===== config.mk =====
export PLATFORM = ihp-sg13g2
export DESIGN_NAME = bus_arbiter
export DESIGN_NICKNAME = d
export VERILOG_FILES = /design/src/rtl/bus_arbiter.sv
export SDC_FILE = /design/constraint.sdc
export NUM_CORES = 1
export LEC_CHECK = 0
export ABC_AREA = 0
export BUFFER_PORTS_ARGS = -buffer_cell sg13g2_buf_2
export CAP_MARGIN = 40
export CELL_PAD_IN_SITES_DETAIL_PLACEMENT = 1
export CELL_PAD_IN_SITES_GLOBAL_PLACEMENT = 1
export CORE_AREA = 18 18 174 177
export CTS_CLUSTER_DIAMETER = 100
export DETAILED_ROUTE_END_ITERATION = 7
export DIE_AREA = 0 0 192 195
export PLACE_DENSITY_LB_ADDON = 0.1
export SETUP_SLACK_MARGIN = 0.2
export SLEW_MARGIN = 40
export SYNTH_ARGS = -nofsm -noshare
export SYNTH_HDL_FRONTEND = slang
export SYNTH_SLANG_ARGS = --single-unit

===== constraint.sdc =====
create_clock -name clk -period 5.31 [get_ports clk]
set_input_delay 1.3275 -clock clk [delete_from_list [all_inputs] [get_ports clk]]
set_output_delay 1.3275 -clock clk [all_outputs]
set_load 0.02 [all_outputs]

===== src/rtl/bus_arbiter.sv =====
// Round-robin arbiter for the shared PE bus. It masks each granted source for the pipeline round trip.
// Optional statistics counters are enabled by defining BUS_ARB_STATS_EN.
module bus_arbiter #(
   parameter int NUM_PE       = 8,
   parameter int DATA_LEN     = 16,
   parameter int BUS_ADDR_LEN = 3,
   parameter int NUM_STAGES   = 3
) (
   input  logic                           clk,
   input  logic                           rst,
   input  logic [BUS_ADDR_LEN*NUM_PE-1:0] i_addr_to_bus_p,
   input  logic [DATA_LEN*NUM_PE-1:0]     i_data_to_bus_p,
   input  logic [NUM_PE-1:0]              i_valid_to_bus_p,
   input  logic [NUM_PE*NUM_PE-1:0]       i_rd_buffer_full_p,
   output logic [DATA_LEN-1:0]            o_data_bus,
   output logic [BUS_ADDR_LEN-1:0]        o_addr_bus,
   output logic [NUM_PE-1:0]              o_wr_to_bus,
   output logic [NUM_PE-1:0]              o_rd_from_bus
`ifdef BUS_ARB_STATS_EN
   ,
   output logic [31:0]                    o_grant_count,
   output logic [31:0]                    o_stall_count
`endif
);

   // Ack out, valid drop back, plus PE register and full-flag update.
   localparam int MASK   = 2*NUM_STAGES + 2;
   localparam int MASK_W = $clog2(MASK + 1);

   logic [MASK_W-1:0]       mask_cnt [NUM_PE];
   logic [BUS_ADDR_LEN-1:0] last_grant;

   logic [BUS_ADDR_LEN-1:0] dst_p0   [NUM_PE];
   logic [DATA_LEN-1:0]     src_data [NUM_PE];
   logic [NUM_PE-1:0]       unmasked_p0;
   logic [NUM_PE-1:0]       elig_p0;
   logic                    gnt_vld_p0;
   logic [BUS_ADDR_LEN-1:0] gnt_idx_p0;
   logic [BUS_ADDR_LEN-1:0] cand_p0;

   // Stage p0: per-source eligibility from the sampled request signals
   for (genvar s = 0; s < NUM_PE; s++) begin : g_src
      localparam logic [BUS_ADDR_LEN-1:0] SIDX = BUS_ADDR_LEN'(s);
      assign dst_p0[s]      = i_addr_to_bus_p[s*BUS_ADDR_LEN +: BUS_ADDR_LEN];
      assign src_data[s]    = i_data_to_bus_p[s*DATA_LEN +: DATA_LEN];
      assign unmasked_p0[s] = (mask_cnt[s] == '0);
      // Full flag for source s lives in destination d's slice: flat index d*NUM_PE + s.
      assign elig_p0[s]     = i_valid_to_bus_p[s] & unmasked_p0[s]
                              & ~i_rd_buffer_full_p[{dst_p0[s], SIDX}];
   end

   always_comb begin
      gnt_vld_p0 = 1'b0;
      gnt_idx_p0 = last_grant;
      cand_p0    = '0;
      for (int i = 1; i <= NUM_PE; i++) begin
         cand_p0 = last_grant + BUS_ADDR_LEN'(i);
         if (!gnt_vld_p0 && elig_p0[cand_p0]) begin
            gnt_vld_p0 = 1'b1;
            gnt_idx_p0 = cand_p0;
         end
      end
   end

   // Stage p1: registered bus outputs, pointer and mask counters
   always_ff @(posedge clk) begin
      if (rst) begin
         o_data_bus    <= '0;
         o_addr_bus    <= '0;
         o_wr_to_bus   <= '0;
         o_rd_from_bus <= '0;
         last_grant    <= '1;
         for (int s = 0; s < NUM_PE; s++) mask_cnt[s] <= '0;
      end else begin
         for (int s = 0; s < NUM_PE; s++) begin
            if (gnt_vld_p0 && gnt_idx_p0 == BUS_ADDR_LEN'(s))
               mask_cnt[s] <= MASK_W'(MASK);
            else if (mask_cnt[s] != '0)
               mask_cnt[s] <= mask_cnt[s] - 1'b1;
         end
         o_wr_to_bus   <= '0;
         o_rd_from_bus <= '0;
         if (gnt_vld_p0) begin
            o_wr_to_bus   <= NUM_PE'(1) << gnt_idx_p0;
            o_rd_from_bus <= NUM_PE'(1) << dst_p0[gnt_idx_p0];
            o_data_bus    <= src_data[gnt_idx_p0];
            o_addr_bus    <= gnt_idx_p0;
            last_grant    <= gnt_idx_p0;
         end
      end
   end

`ifdef BUS_ARB_STATS_EN
   logic stall_p0;
   // A stall is an unmasked request that still lost the cycle, i.e. full-blocked.
   assign stall_p0 = !gnt_vld_p0 && |(i_valid_to_bus_p & unmasked_p0);

   always_ff @(posedge clk) begin
      if (rst) begin
         o_grant_count <= '0;
         o_stall_count <= '0;
      end else begin
         if (gnt_vld_p0) o_grant_count <= o_grant_count + 32'd1;
         if (stall_p0)   o_stall_count <= o_stall_count + 32'd1;
      end
   end
`endif

endmodule


Word level (Yosys, flattened, before mapping)
Memory sizes are Yosys's and may differ from the RTL's.
Cells that the tools add are included.
{"block": "classes", "addsub": 15, "n_lt_le_gt_ge": 17, "bitwise": 42, "mux": 128, "n_reduce_logical": 40, "shift": 2, "eq_ne": 7}
{"op": "$mux W1", "n": 82}
{"op": "$mux W4", "n": 16}
{"op": "$lt A6 B7 Y1 const B", "n": 8}
{"op": "$bmux W1 S3", "n": 16}
{"op": "$bmux W16 S3", "n": 1}
{"op": "$logic_not A4 Y1", "n": 8}
{"op": "$lt A3 B4 Y1 const B", "n": 8}
{"op": "$mux W16", "n": 2}
{"op": "$reduce_bool A4 Y1", "n": 8}
{"op": "$sub A4 B1 Y4 const B", "n": 8}
{"op": "$mux W3", "n": 10}
{"op": "$and A1 B1 Y1", "n": 16}
{"op": "$or A1 B1 Y1", "n": 16}
{"op": "$shl A1 B3 Y8 const A", "n": 2}
{"op": "$logic_and A1 B1 Y1", "n": 15}
{"op": "$add A3 B3 Y3 const B", "n": 4}
{"op": "$eq A3 B3 Y1 const B", "n": 4}
{"op": "$bmux W3 S3", "n": 1}
{"op": "$not A1 Y1", "n": 9}
{"op": "$logic_not A1 Y1", "n": 7}
{"op": "$add A3 B2 Y3 const B", "n": 2}
{"op": "$eq A3 B2 Y1 const B", "n": 2}
{"op": "$ge A4 B4 Y1 const B", "n": 1}
{"op": "$not A3 Y4", "n": 1}
{"op": "other kinds (4)", "n": 4}
{"block": "totals", "mem_bits_rw": 32, "out_inout_bits": 35, "n_memories": 1, "elab_cells": 257, "input_bits": 226, "ff_bits": 38}
{"memory": "mask_cnt", "words": 8, "width": 4, "read_ports": 8, "rd_ports_with_merged_regs": 0, "wr": 8, "line_no": "30", "source": "logic [MASK_W-1:0] mask_cnt [NUM_PE];"}

Longest topological paths before layout
Gate-level depths: netlist of the first run.
{"block": "depth", "word_depth": 35, "mapped_depth": 17, "ltp_nobuf": 12}

Least setup slack after synthesis of the first run
No wires, ideal clock.
{"block": "synth_path", "path_type": "input to register", "from": "in i_addr_to_bus_p[19]", "to": "reg o_rd_from_bus[2]", "required_ns": 5.186, "cell_stages": 14, "n_path_buf": 2, "arrival_ns": 3.304, "slack_ns": 1.882, "setup_time_ns": 0.124, "cell_sequence": "buf_2 -> mux2_1 -> mux4_1 -> or2_1 -> mux4_1 -> a221oi_1 -> a21o_1 -> a22oi_1 -> nand3b_1 -> buf_4 -> mux4_1 -> mux2_2 -> nand2b_1 -> nor2_1"}
{"block": "synth_via", "elab_chain_cells": 33, "word_cells_on_any_way": 57, "classes_between": "1 x shift; 37 x mux; 4 x bitwise; 15 x reduce/logical"}
{"element": "from (decl)", "line_no": "11", "source": "input logic [BUS_ADDR_LEN*NUM_PE-1:0] i_addr_to_bus_p,"}
{"element": "$bmux W1 S3", "line_no": "49", "source": "& ~i_rd_buffer_full_p[{dst_p0[s], SIDX}];"}
{"element": "$mux W1 (not written as such)", "line_no": "49"}
{"element": "$not A1 Y1", "line_no": "49"}
{"element": "$and A1 B1 Y1", "line_no": "49"}
{"element": "$bmux W1 S3", "line_no": "58", "source": "if (!gnt_vld_p0 && elig_p0[cand_p0]) begin"}
{"element": "$mux W1 (not written as such)", "line_no": "58"}
{"element": "$mux W1", "line_no": "58"}
{"element": "$logic_not A1 Y1", "line_no": "58"}
{"element": "[... 16 more ...]"}
{"element": "$mux W1", "line_no": "58"}
{"element": "$logic_not A1 Y1", "line_no": "58"}
{"element": "$logic_and A1 B1 Y1", "line_no": "58"}
{"element": "$mux W3", "line_no": "58"}
{"element": "$not A3 Y4 (not written as such)", "line_no": "85", "source": "o_rd_from_bus <= NUM_PE'(1) << dst_p0[gnt_idx_p0];"}
{"element": "$bmux W3 S3", "line_no": "85"}
{"element": "$mux W3 (not written as such) (2 in series)", "line_no": "85"}
{"element": "$shl A1 B3 Y8", "line_no": "85"}
{"element": "to (signal assigned)", "line_no": "85"}
{"element": "to (decl)", "line_no": "18", "source": "output logic [NUM_PE-1:0] o_rd_from_bus"}
Parallel ways exist; a longest one is shown, timed or not. The select of a mux whose other input is x is not followed.
A chain may end at the register's enable or synchronous reset.

Worst setup path after layout of the first run
{"block": "layout_path", "from": "in i_addr_to_bus_p[4]", "to": "reg o_data_bus[8]"}
{"block": "layout_via", "elab_chain_cells": 32, "word_cells_on_any_way": 54, "classes_between": "37 x mux; 3 x bitwise; 14 x reduce/logical"}
{"element": "$bmux W1 S3 (*)", "line_no": "49"}
{"element": "$mux W1 (not written as such) (*)", "line_no": "49"}
{"element": "$not A1 Y1 (*)", "line_no": "49"}
{"element": "$and A1 B1 Y1 (*)", "line_no": "49"}
{"element": "$bmux W1 S3", "line_no": "58"}
{"element": "$mux W1 (not written as such)", "line_no": "58"}
{"element": "$mux W1", "line_no": "58"}
{"element": "$logic_not A1 Y1", "line_no": "58"}
{"element": "[... 15 more ...]"}
{"element": "$logic_and A1 B1 Y1", "line_no": "58"}
{"element": "$mux W1", "line_no": "58"}
{"element": "$logic_not A1 Y1", "line_no": "58"}
{"element": "$logic_and A1 B1 Y1", "line_no": "58"}
{"element": "$mux W3", "line_no": "58"}
{"element": "$not A3 Y4 (not written as such)", "line_no": "86", "source": "o_data_bus <= src_data[gnt_idx_p0];"}
{"element": "$bmux W16 S3", "line_no": "86"}
{"element": "$mux W16 (not written as such) (2 in series)", "line_no": "86"}
{"element": "to (signal assigned)", "line_no": "86"}
{"element": "to (decl)", "line_no": "15", "source": "output logic [DATA_LEN-1:0] o_data_bus,"}
Every way passes the cells marked *; elsewhere a longest branch is shown, timed or not. The select of a mux whose other input is x is not followed.

==> results of run 1 <==
registers in the layout, indices dropped and copies added (netlist names):
name and flops:
last_grant 3, o_wr_to_bus 8, o_data_bus 16, o_rd_from_bus 8
o_addr_bus 3, mask_cnt 32
layer usage:
layer   vias up  share of wire
Metal1     2953              -
Metal3      183           0.41
Metal4        6          0.041
Metal5        -        0.00036
Metal2     2767           0.55
layout make-up:
type | instances | area [um2]
inverter | 20 | 109
fill | 1657 | 10300
clock buffer | 17 | 749
timing repair buffer | 299 | 2660
tie | 70 | 508
multi-input combinational | 460 | 6250
sequential | 70 | 3430
clock inverter | 10 | 54.4
cell families (layout without fill, tap and decap cells):
kind of cell	after synthesis	count (layout)
simple gates	272	272
flops	70	70
buf+inv	67	346
xor+xnor	2	2
compound gates	94	94
other cells	1	70
mux	92	92
stage by stage:
stage          setup WS (ns)  hold slack [ns]  utilization  instance area [um2]
5_1_grt                 1.10            0.297        0.571                13800
4_1_cts                 1.30            0.283        0.571                13800
3_5_place_dp           0.990            0.275        0.538                13000
6_report                1.24            0.282        0.571                13800
2_1_floorplan           1.88            0.249            -                10800
3_3_place_gp            1.09            0.259        0.538                13000
worst max-delay path by stage:
stage / to / cells past startpoint / slack (ns) / from
after floorplan: o_rd_from_bus[2]$_SDFF_PP0_ / 14 / 1.88 / i_addr_to_bus_p[19]
after global placement: o_data_bus[4]$_SDFFE_PP0P_ / 14 / 1.09 / i_addr_to_bus_p[4]
after detailed placement: o_data_bus[4]$_SDFFE_PP0P_ / 14 / 0.99 / i_addr_to_bus_p[4]
after CTS: o_data_bus[8]$_SDFFE_PP0P_ / 14 / 1.30 / i_addr_to_bus_p[4]
after global routing: o_data_bus[4]$_SDFFE_PP0P_ / 14 / 1.10 / i_addr_to_bus_p[7]
final: o_data_bus[8]$_SDFFE_PP0P_ / 14 / 1.24 / i_addr_to_bus_p[4]
worst max-delay path: cells and delay by family:
kind | cells | cell delay, ns
buffers and inverters | 3 | 0.49
AND/OR/NAND/NOR | 5 | 1.40
multiplexers | 3 | 0.71
AO/OA/AOI/OAI | 3 | 0.29
cells in the final DEF, fill, tap and decap left out:
master,count
a221oi_1,6
and4_1,1
and2_1,7
buf_16,16
buf_2,263
dfrbpq_1,70
nand3b_1,16
nand2b_1,20
a21oi_1,20
buf_8,1
nor2b_1,9
or4_1,8
a21o_1,3
nand2b_2,1
buf_4,2
mux2_1,37
or2_1,18
mux4_1,53
nor2_2,3
and3_1,3
a22oi_1,27
nor3_2,5
buf_1,34
nor3_1,48
nor4_2,3
o21ai_1,38
nor2b_2,3
inv_1,30
nand2_1,46
nor2_1,52
nand4_1,6
xnor2_1,2
tiehi,70
nand3_1,11
nor4_1,5
or3_1,7
mux2_2,2
cells in the mapped netlist:
cell      instances  share of area
or4_1             8          0.011
nor2b_1           9         0.0079
nor3_2            5         0.0079
dfrbpq_1         70           0.33
nor2_1           52          0.037
and4_1            1         0.0014
xnor2_1           2         0.0028
tiehi             1        0.00070
a221oi_1          6         0.0084
buf_2            12          0.011
mux4_1           53           0.20
or2_1            18          0.016
nor4_2            3         0.0063
a21o_1            3         0.0037
nand3b_1         16          0.020
buf_1            22          0.015
nand4_1           6         0.0063
buf_8             6          0.014
nor4_1            5         0.0053
buf_4             7         0.0099
mux2_2            2         0.0039
a21oi_1          20          0.018
mux2_1           37          0.065
inv_1            20          0.011
a22oi_1          27          0.028
and3_1            3         0.0037
nor3_1           48          0.042
o21ai_1          38          0.033
nand2_1          46          0.032
nand3_1          11         0.0097
nor2b_2           3         0.0037
nor2_2            3         0.0032
nand2b_2          1         0.0014
and2_1            7         0.0062
nand2b_1         20          0.018
or3_1             7         0.0086
==> run_results.csv, run 1 <==
group,metric,value,unit
grt,grt.total_usage,0.115,
grt,busiest_layer,"Metal2",
cells_and_area,instances_no_fill,946,
floorplan,dieArea,37400,um2
logic_synthesis,syn_area,10300,um2
hold_path,holdPathStages,1,
flow_run,cap_viol_max_count,0,
sta,clock_skew,0.00558,ns
logic_synthesis,yosysWarnings,1,
critical_path,critPathKind,"input pin to register",
sta,rsz0062_at_grt,"no",
floorplan,die_height,195,um
grt,grt_pass1_wl,48.2,mm
logic_synthesis,synth_simple_gate_area_frac,0.247,
detailed_routing,initialDrtViolationCount,335,
critical_path,r2r_slack,2.10,ns
logic_synthesis,synth.avg_cell_area,17.2,um2
critical_path,worst-r2r-cell-count,14,
logic_synthesis,yosysSeqAreaShare,0.333,
placement,dpl.cell_count,919,
logic_synthesis,synthCells,598,
cells_and_area,fin_nets,1164,
logic_synthesis,synth_comb_area_leader,"multiplexers",
detailed_routing,metal2_length,18.2,mm
critical_path,arrival,4.24,ns
detailed_routing,drt-pass1-iter-count,4,
cts,cts_setup_buffers,0,
cts,numCtsBuffers,17,
grt,grt_max_degree,17,
critical_path,required,5.47,ns
detailed_routing,drc_errors,0,
grt,overflow,0,
floorplan,n_tap_cell,0,
floorplan,core-area,24100,um2
logic_synthesis,synth_xor_area_frac,0.00282,
cts,cts_resized,0,
outcome,outcome,"complete, but fails checks",
grt,grt_pass1_vias,6247,
detailed_routing,routedWlPerCell,35.0,um
detailed_routing,routed-wl-metal4,1.37,mm
critical_path,cpPeakStageDelay,0.50,ns
cts,clk_path_buf_depth,2,
critical_path,cp-start-kind,"input pin",
logic_synthesis,synth-compound-area-share,0.0916,
detailed_routing,viasPerCell,6.25,
cells_and_area,antenna_cells,0,
logic_synthesis,ys_types,36,
logic_synthesis,synth_seq_cells,70,
critical_path,path_cells,"buf_2 -> mux2_1 -> mux4_1 -> nor3_2 -> nor3_1 -> nor4_2 -> nor3_1 -> o21ai_1 -> nand3b_1 -> buf_4 -> buf_1 -> mux4_1 -> a22oi_1 -> o21ai_1",
placement,io_buffers,260,
sta,fmax,245,MHz
cts,cts.sinks,70,
sta,hold_viol,0,
sta,relSlewSlack,0.762,
detailed_routing,metal3WireLength,13.6,mm
cells_and_area,drive_gt1_frac,0.316,
hold_path,min-delay-start,"mask_cnt[0][4]$_SDFFCE_PN0P_",
placement,gp_congestion,0.661,
sta,period_share,0.767,
sta,fin_tns_setup,0,ns
critical_path,worstSetupEndpointType,"register",
cts,clkTransAtPathRegs,0.03,ns
floorplan,initial_core_util,0.428,
sta,tightest_slew,0.598,ns
grt,grtUsagemetal4,0.00825,
logic_synthesis,synthMuxAreaShare,0.265,
cts,cts_tree,"built",
sta,setup_viol,0,
placement,hpwlAfterDp,28.7,mm
critical_path,cp_max_fo,7,
grt,metal3_usage,0.167,
grt,antenna_found_initial,0,
outcome,violations,"fanout limit",
detailed_routing,antenna_left,0,
detailed_routing,routed_wl,33.1,mm
sta,drv_slew,0,
sta,drv_fanout,1,
cells_and_area,syn_to_final_growth,33.5,%
floorplan,ioPinCount,261,
cts,ctsHoldBuffers,0,
cts,clock-root-buffer,"buf_8",
hold_path,holdCritPathClass,"register to register",
sta,min_period,4.07,ns
hold_path,min_to,"mask_cnt[0][4]$_SDFFCE_PN0P_",
critical_path,reg2reg_from,"last_grant[1]$_SDFFE_PP1P_",
critical_path,r2r_end,"o_data_bus[8]$_SDFFE_PP0P_",
cts,cts_max_level,4,
floorplan,rows,41,
floorplan,dieWidth,192,um
grt,metal2_usage,0.299,
detailed_routing,dr_total_vias,5909,
critical_path,crit_path_top_delay_cell,"nand3b_1",
cts,clock_latency,0.29,ns
Power of run 1 is not shown: default switching activity piles up to over one toggle a cycle in this logic, so the estimate is an artifact.
==> inputs of run 2 (changes only) <==
--- a/config.mk
+++ b/config.mk
@@ -10,10 +10,10 @@
 export CAP_MARGIN = 40
 export CELL_PAD_IN_SITES_DETAIL_PLACEMENT = 1
 export CELL_PAD_IN_SITES_GLOBAL_PLACEMENT = 1
-export CORE_AREA = 18 18 174 177
+export CORE_AREA = 18 18 182 185
 export CTS_CLUSTER_DIAMETER = 100
 export DETAILED_ROUTE_END_ITERATION = 7
-export DIE_AREA = 0 0 192 195
+export DIE_AREA = 0 0 200 203
 export PLACE_DENSITY_LB_ADDON = 0.1
 export SETUP_SLACK_MARGIN = 0.2
 export SLEW_MARGIN = 40
==> constraint.sdc (replaced) <==
create_clock -name clk -period 4 [get_ports clk]
set_input_delay 1 -clock clk [delete_from_list [all_inputs] [get_ports clk]]
set_output_delay 1 -clock clk [all_outputs]
set_load 0.02 [all_outputs]
==> run 2 against run 1 <==
The flow still finishes with violations (fanout limit). First-iteration DRC count decreased by 0.30%. Design area increased by 0.62%. Worst hold slack got worse by 0.0058 ns. Highest routed layer is now Metal4. Count of clock-buffer cells in the layout is the same. Global-route usage fell by 0.57 points. Utilization decreased by 5.1 points.
==> run_results.csv, run 2 (same netlist as run 1, synthesis figures left out) <==
group,metric,value,unit
placement,gp_congestion,0.678,
sta,hold_ws,0.277,ns
cts,cts_setup_buffers,0,
grt,overflow,0,
cells_and_area,largest_reg_flops,32,
cells_and_area,final_common_cell,"buf_2",
detailed_routing,metal2_length,19.4,mm
cts,numCtsBuffers,17,
detailed_routing,metal3WireLength,13.9,mm
grt,antenna_found_initial,0,
sta,drv_fanout,1,
critical_path,worstSetupEndpointType,"register",
detailed_routing,viasPerCell,6.22,
cts,cts_resized,0,
detailed_routing,drt-pass1-iter-count,4,
outcome,violations,"fanout limit",
detailed_routing,routed-wl-metal4,969,um
cells_and_area,fin_nets,1173,
cells_and_area,n_fill_cell,1859,
floorplan,initial_core_util,0.388,
cts,cts.sinks,70,
cts,cts_tree,"built",
cells_and_area,top_register,"mask_cnt",
cells_and_area,multi_input_area,6250,um2
critical_path,r2r_slack,0.93,ns
floorplan,die_height,203,um
sta,tightest_slew,0.411,ns
detailed_routing,dr_total_vias,5944,
sta,relSlewSlack,0.836,
sta,rsz0062_at_grt,"no",
hold_path,holdCritPathClass,"register to register",
grt,grt_max_degree,17,
floorplan,core-area,26600,um2
cts,clock-root-buffer,"buf_8",
floorplan,rows,43,
cells_and_area,syn_to_final_growth,34.3,%
cts,ctsHoldBuffers,0,
grt,grt.total_usage,0.109,
sta,hold_viol,0,
floorplan,ioPinCount,261,
cells_and_area,final_cell_mix,"buf_2, dfrbpq_1, tiehi, mux4_1, nor2_1",
detailed_routing,routed_wl,34.4,mm
cells_and_area,drive_gt1_frac,0.314,
sta,clock_skew,0.00522,ns
placement,hpwlAfterDp,29.6,mm
critical_path,arrival,3.70,ns
cells_and_area,seq_area,3430,um2
sta,fin_tns_setup,0,ns
critical_path,required,4.17,ns
cells_and_area,top_regs,"mask_cnt (32), o_data_bus (16)",
floorplan,dieWidth,200,um
cts,clkTransAtPathRegs,0.03,ns
detailed_routing,antenna_left,0,
detailed_routing,drc_errors,0,
critical_path,cp-start-kind,"input pin",
critical_path,cp_max_fo,8,
sta,setup_viol,0,
cts,clock_latency,0.29,ns
sta,period_share,0.883,
floorplan,n_tap_cell,0,
critical_path,critPathKind,"input pin to register",
cts,clk_path_buf_depth,2,
cts,cts_max_level,4,
detailed_routing,routedWlPerCell,36.0,um
grt,grt_pass1_vias,6320,
cells_and_area,antenna_cells,0,
sta,drv_slew,0,
sta,min_period,3.53,ns
outcome,outcome,"complete, but fails checks",
floorplan,dieArea,40600,um2
grt,grt_pass1_wl,49.4,mm
flow_run,cap_viol_max_count,0,
placement,io_buffers,260,
detailed_routing,initialDrtViolationCount,334,
sta,fmax,283,MHz
run 2: cell count changes in the layout (fill, tap and decap cells not counted), sizes merged:
| cell | before | now |
|---|---|---|
| buf | 316 | 325 |
run 2: area by class of cell:
cell class,instances,area share
Tie cell,70,0.0367
Multi-Input combinational cell,460,0.452
Clock inverter,10,0.00393
Sequential cell,70,0.248
Inverter,20,0.00786
Timing Repair Buffer,308,0.198
Clock buffer,17,0.0541
run 2: path summary, 6_finish.rpt:
check	start	endpoint	depth (start not counted)
min	mask_cnt[0][4]$_SDFFCE_PN0P_	mask_cnt[0][4]$_SDFFCE_PN0P_	1
max reg2reg	last_grant[1]$_SDFFE_PP1P_	o_data_bus[7]$_SDFFE_PP0P_	14
min reg2reg	mask_cnt[0][4]$_SDFFCE_PN0P_	mask_cnt[0][4]$_SDFFCE_PN0P_	1
max	i_addr_to_bus_p[19]	o_data_bus[7]$_SDFFE_PP0P_	14
run 2: layer usage:
metal,share of wire,vias up,GRT usage
Metal4,0.028,0,0.00426
Metal3,0.41,129,0.157
Metal1,-,2958,-
Metal2,0.57,2857,0.289
Metal5,0,-,0
run 2: critical path, cell delays in order:
cell and delay (ns):
buf_2 0.10, mux2_1 0.18, mux4_1 0.27, nor3_1 0.32
nor2_1 0.23, mux4_1 0.25, a21oi_1 0.12, a221oi_1 0.13
a22oi_1 0.20, buf_2 0.22, buf_2 0.22, mux4_1 0.27
a22oi_1 0.11, nand2_1 0.06
run 2: metrics by stage:
step / worst slack, ns / cells / instance area [um2] / util
4_1_cts: 0.588 / 955 / 13900 / 0.521
3_5_place_dp: 0.274 / 928 / 13000 / 0.490
3_3_place_gp: 0.285 / 928 / 13000 / 0.490
6_report: 0.470 / 955 / 13900 / 0.521
5_1_grt: 0.378 / 955 / 13900 / 0.521
2_1_floorplan: 0.900 / 667 / 10800 / -
Power of run 2 is left out for the same reason.
==> inputs of run 3 (changes only) <==
--- a/config.mk
+++ b/config.mk
@@ -15,6 +15,7 @@
 export DETAILED_ROUTE_END_ITERATION = 7
 export DIE_AREA = 0 0 200 203
 export PLACE_DENSITY_LB_ADDON = 0.1
+export REMOVE_ABC_BUFFERS = 1
 export SETUP_SLACK_MARGIN = 0.2
 export SLEW_MARGIN = 40
 export SYNTH_ARGS = -nofsm -noshare
==> run 3 against run 2 <==
The run still ends with fanout limit unresolved. Clock skew is 0.0086 ns higher. Routed wire length is 2.8% higher. Fmax is 4.0% higher. Critical path type unchanged.
==> run_results.csv, run 3 (same netlist as run 1, synthesis figures left out) <==
group,metric,value,unit
floorplan,dieWidth,200,um
critical_path,cp-start-kind,"input pin",
hold_path,holdCritPathClass,"register to register",
cts,numCtsBuffers,17,
cells_and_area,fin_nets,1173,
floorplan,rows,43,
placement,io_buffers,260,
critical_path,critPathKind,"input pin to register",
detailed_routing,drt-pass1-iter-count,5,
floorplan,ioPinCount,261,
cells_and_area,top_regs,"mask_cnt (32), o_data_bus (16)",
floorplan,core-area,26600,um2
detailed_routing,antenna_left,0,
cts,cts_max_level,4,
critical_path,worstSetupEndpointType,"register",
outcome,violations,"fanout limit",
floorplan,dieArea,40600,um2
cts,cts_resized,0,
critical_path,worst-r2r-cell-count,14,
critical_path,reg2reg_from,"last_grant[0]$_SDFFE_PP1P_",
cells_and_area,syn_to_final_growth,34.5,%
grt,grt_pass1_wl,50.7,mm
cts,ctsHoldBuffers,0,
grt,antenna_found_initial,0,
sta,drv_fanout,1,
placement,gp_congestion,0.663,
critical_path,cp_max_fo,8,
cts,clkTransAtPathRegs,0.03,ns
sta,clock_skew,0.0138,ns
grt,grt.total_usage,0.114,
outcome,outcome,"complete, but fails checks",
sta,drv_slew,0,
floorplan,initial_core_util,0.388,
sta,setup_viol,0,
cts,cts_tree,"built",
detailed_routing,routed_wl,35.3,mm
cells_and_area,top_register,"mask_cnt",
sta,period_share,0.849,
cells_and_area,final_common_cell,"buf_2",
placement,dpl.cell_count,928,
detailed_routing,drc_errors,0,
floorplan,die_height,203,um
cts,clock-root-buffer,"buf_8",
sta,tightest_slew,0.421,ns
cells_and_area,stdcell_area,13900,um2
critical_path,required,4.17,ns
cts,cts_setup_buffers,0,
critical_path,critPathLaunch,"i_addr_to_bus_p[4]",
sta,fmax,295,MHz
grt,grt_max_degree,17,
placement,dpl_cell_area,13100,um2
detailed_routing,viasPerCell,6.28,
cells_and_area,instances_no_fill,955,
cts,clock_latency,0.30,ns
cts,clk_path_buf_depth,2,
cts,cts.sinks,70,
grt,metal3_usage,0.171,
grt,overflow,0,
grt,grtUsagemetal4,0.00234,
critical_path,r2r_slack,1.00,ns
grt,metal2_usage,0.294,
flow_run,cap_viol_max_count,0,
detailed_routing,dr_total_vias,5997,
cells_and_area,largest_reg_flops,32,
sta,rsz0062_at_grt,"no",
cells_and_area,final_cell_mix,"buf_2, dfrbpq_1, tiehi, mux4_1, nor2_1",
sta,relSlewSlack,0.832,
sta,min_period,3.39,ns
critical_path,r2r_end,"o_rd_from_bus[7]$_SDFF_PP0_",
detailed_routing,routedWlPerCell,37.0,um
cells_and_area,drive_gt1_frac,0.321,
detailed_routing,initialDrtViolationCount,467,
sta,hold_viol,0,
floorplan,n_tap_cell,0,
cells_and_area,antenna_cells,0,
grt,grt_pass1_vias,6329,
placement,hpwlAfterDp,30.6,mm
critical_path,arrival,3.56,ns
grt,busiest_layer,"Metal2",
critical_path,endpoint,"o_rd_from_bus[1]$_SDFF_PP0_",
## run 3: changes by cell type in the layout (fill, tap and decap cells not counted)
cell	previous run	this run
buf_4	0	3
buf_1	42	35
buf_2	264	269
buf_8	3	2
## run 3: layer usage
metal,part of all wire,vias to the layer above,wire (um)
Metal5,0.00045,-,16
Metal4,0.039,7,1380
Metal3,0.41,192,14400
Metal2,0.55,2828,19500
Metal1,-,2970,-
## run 3: worst min-delay path by stage
stage | startpoint | end | cells after the start
finish | mask_cnt[0][4]$_SDFFCE_PN0P_ | mask_cnt[0][4]$_SDFFCE_PN0P_ | 1
global route | mask_cnt[0][4]$_SDFFCE_PN0P_ | mask_cnt[0][4]$_SDFFCE_PN0P_ | 1
CTS | mask_cnt[0][4]$_SDFFCE_PN0P_ | mask_cnt[0][4]$_SDFFCE_PN0P_ | 1
detailed placement | mask_cnt[0][4]$_SDFFCE_PN0P_ | mask_cnt[0][4]$_SDFFCE_PN0P_ | 1
global placement | mask_cnt[0][4]$_SDFFCE_PN0P_ | mask_cnt[0][4]$_SDFFCE_PN0P_ | 1
floorplan | mask_cnt[0][4]$_SDFFCE_PN0P_ | mask_cnt[0][4]$_SDFFCE_PN0P_ | 1
## run 3: layout make-up
class / count / area, um2
Clock buffer: 17 / 749
Multi-Input combinational cell: 460 / 6250
Fill cell: 1866 / 12700
Timing Repair Buffer: 308 / 2760
Sequential cell: 70 / 3430
Inverter: 20 / 109
Tie cell: 70 / 508
Clock inverter: 10 / 54.4
## run 3: metrics by stage
stage | hold slack (ns) | TNS, ns | util | setup slack, ns
6_report | 0.277 | 0 | 0.521 | 0.605
2_1_floorplan | 0.247 | -11.17 | - | -0.522
4_1_cts | 0.280 | 0 | 0.521 | 0.621
3_5_place_dp | 0.272 | 0 | 0.491 | 0.313
3_3_place_gp | 0.259 | 0 | 0.491 | 0.344
5_1_grt | 0.303 | 0 | 0.521 | 0.431
## run 3: worst max-delay path, stage by stage
cell and delay, ns:
buf_2 0.11, mux2_1 0.19, mux4_1 0.28, nor3_2 0.24, nor3_1 0.21, nor4_2 0.23, nor3_1 0.13, nor4_1 0.12
nand3b_1 0.11, buf_4 0.15, buf_2 0.17, mux4_1 0.27, mux2_2 0.17, nand2b_1 0.11, nor2_1 0.08
Power of run 3 is left out for the same reason.
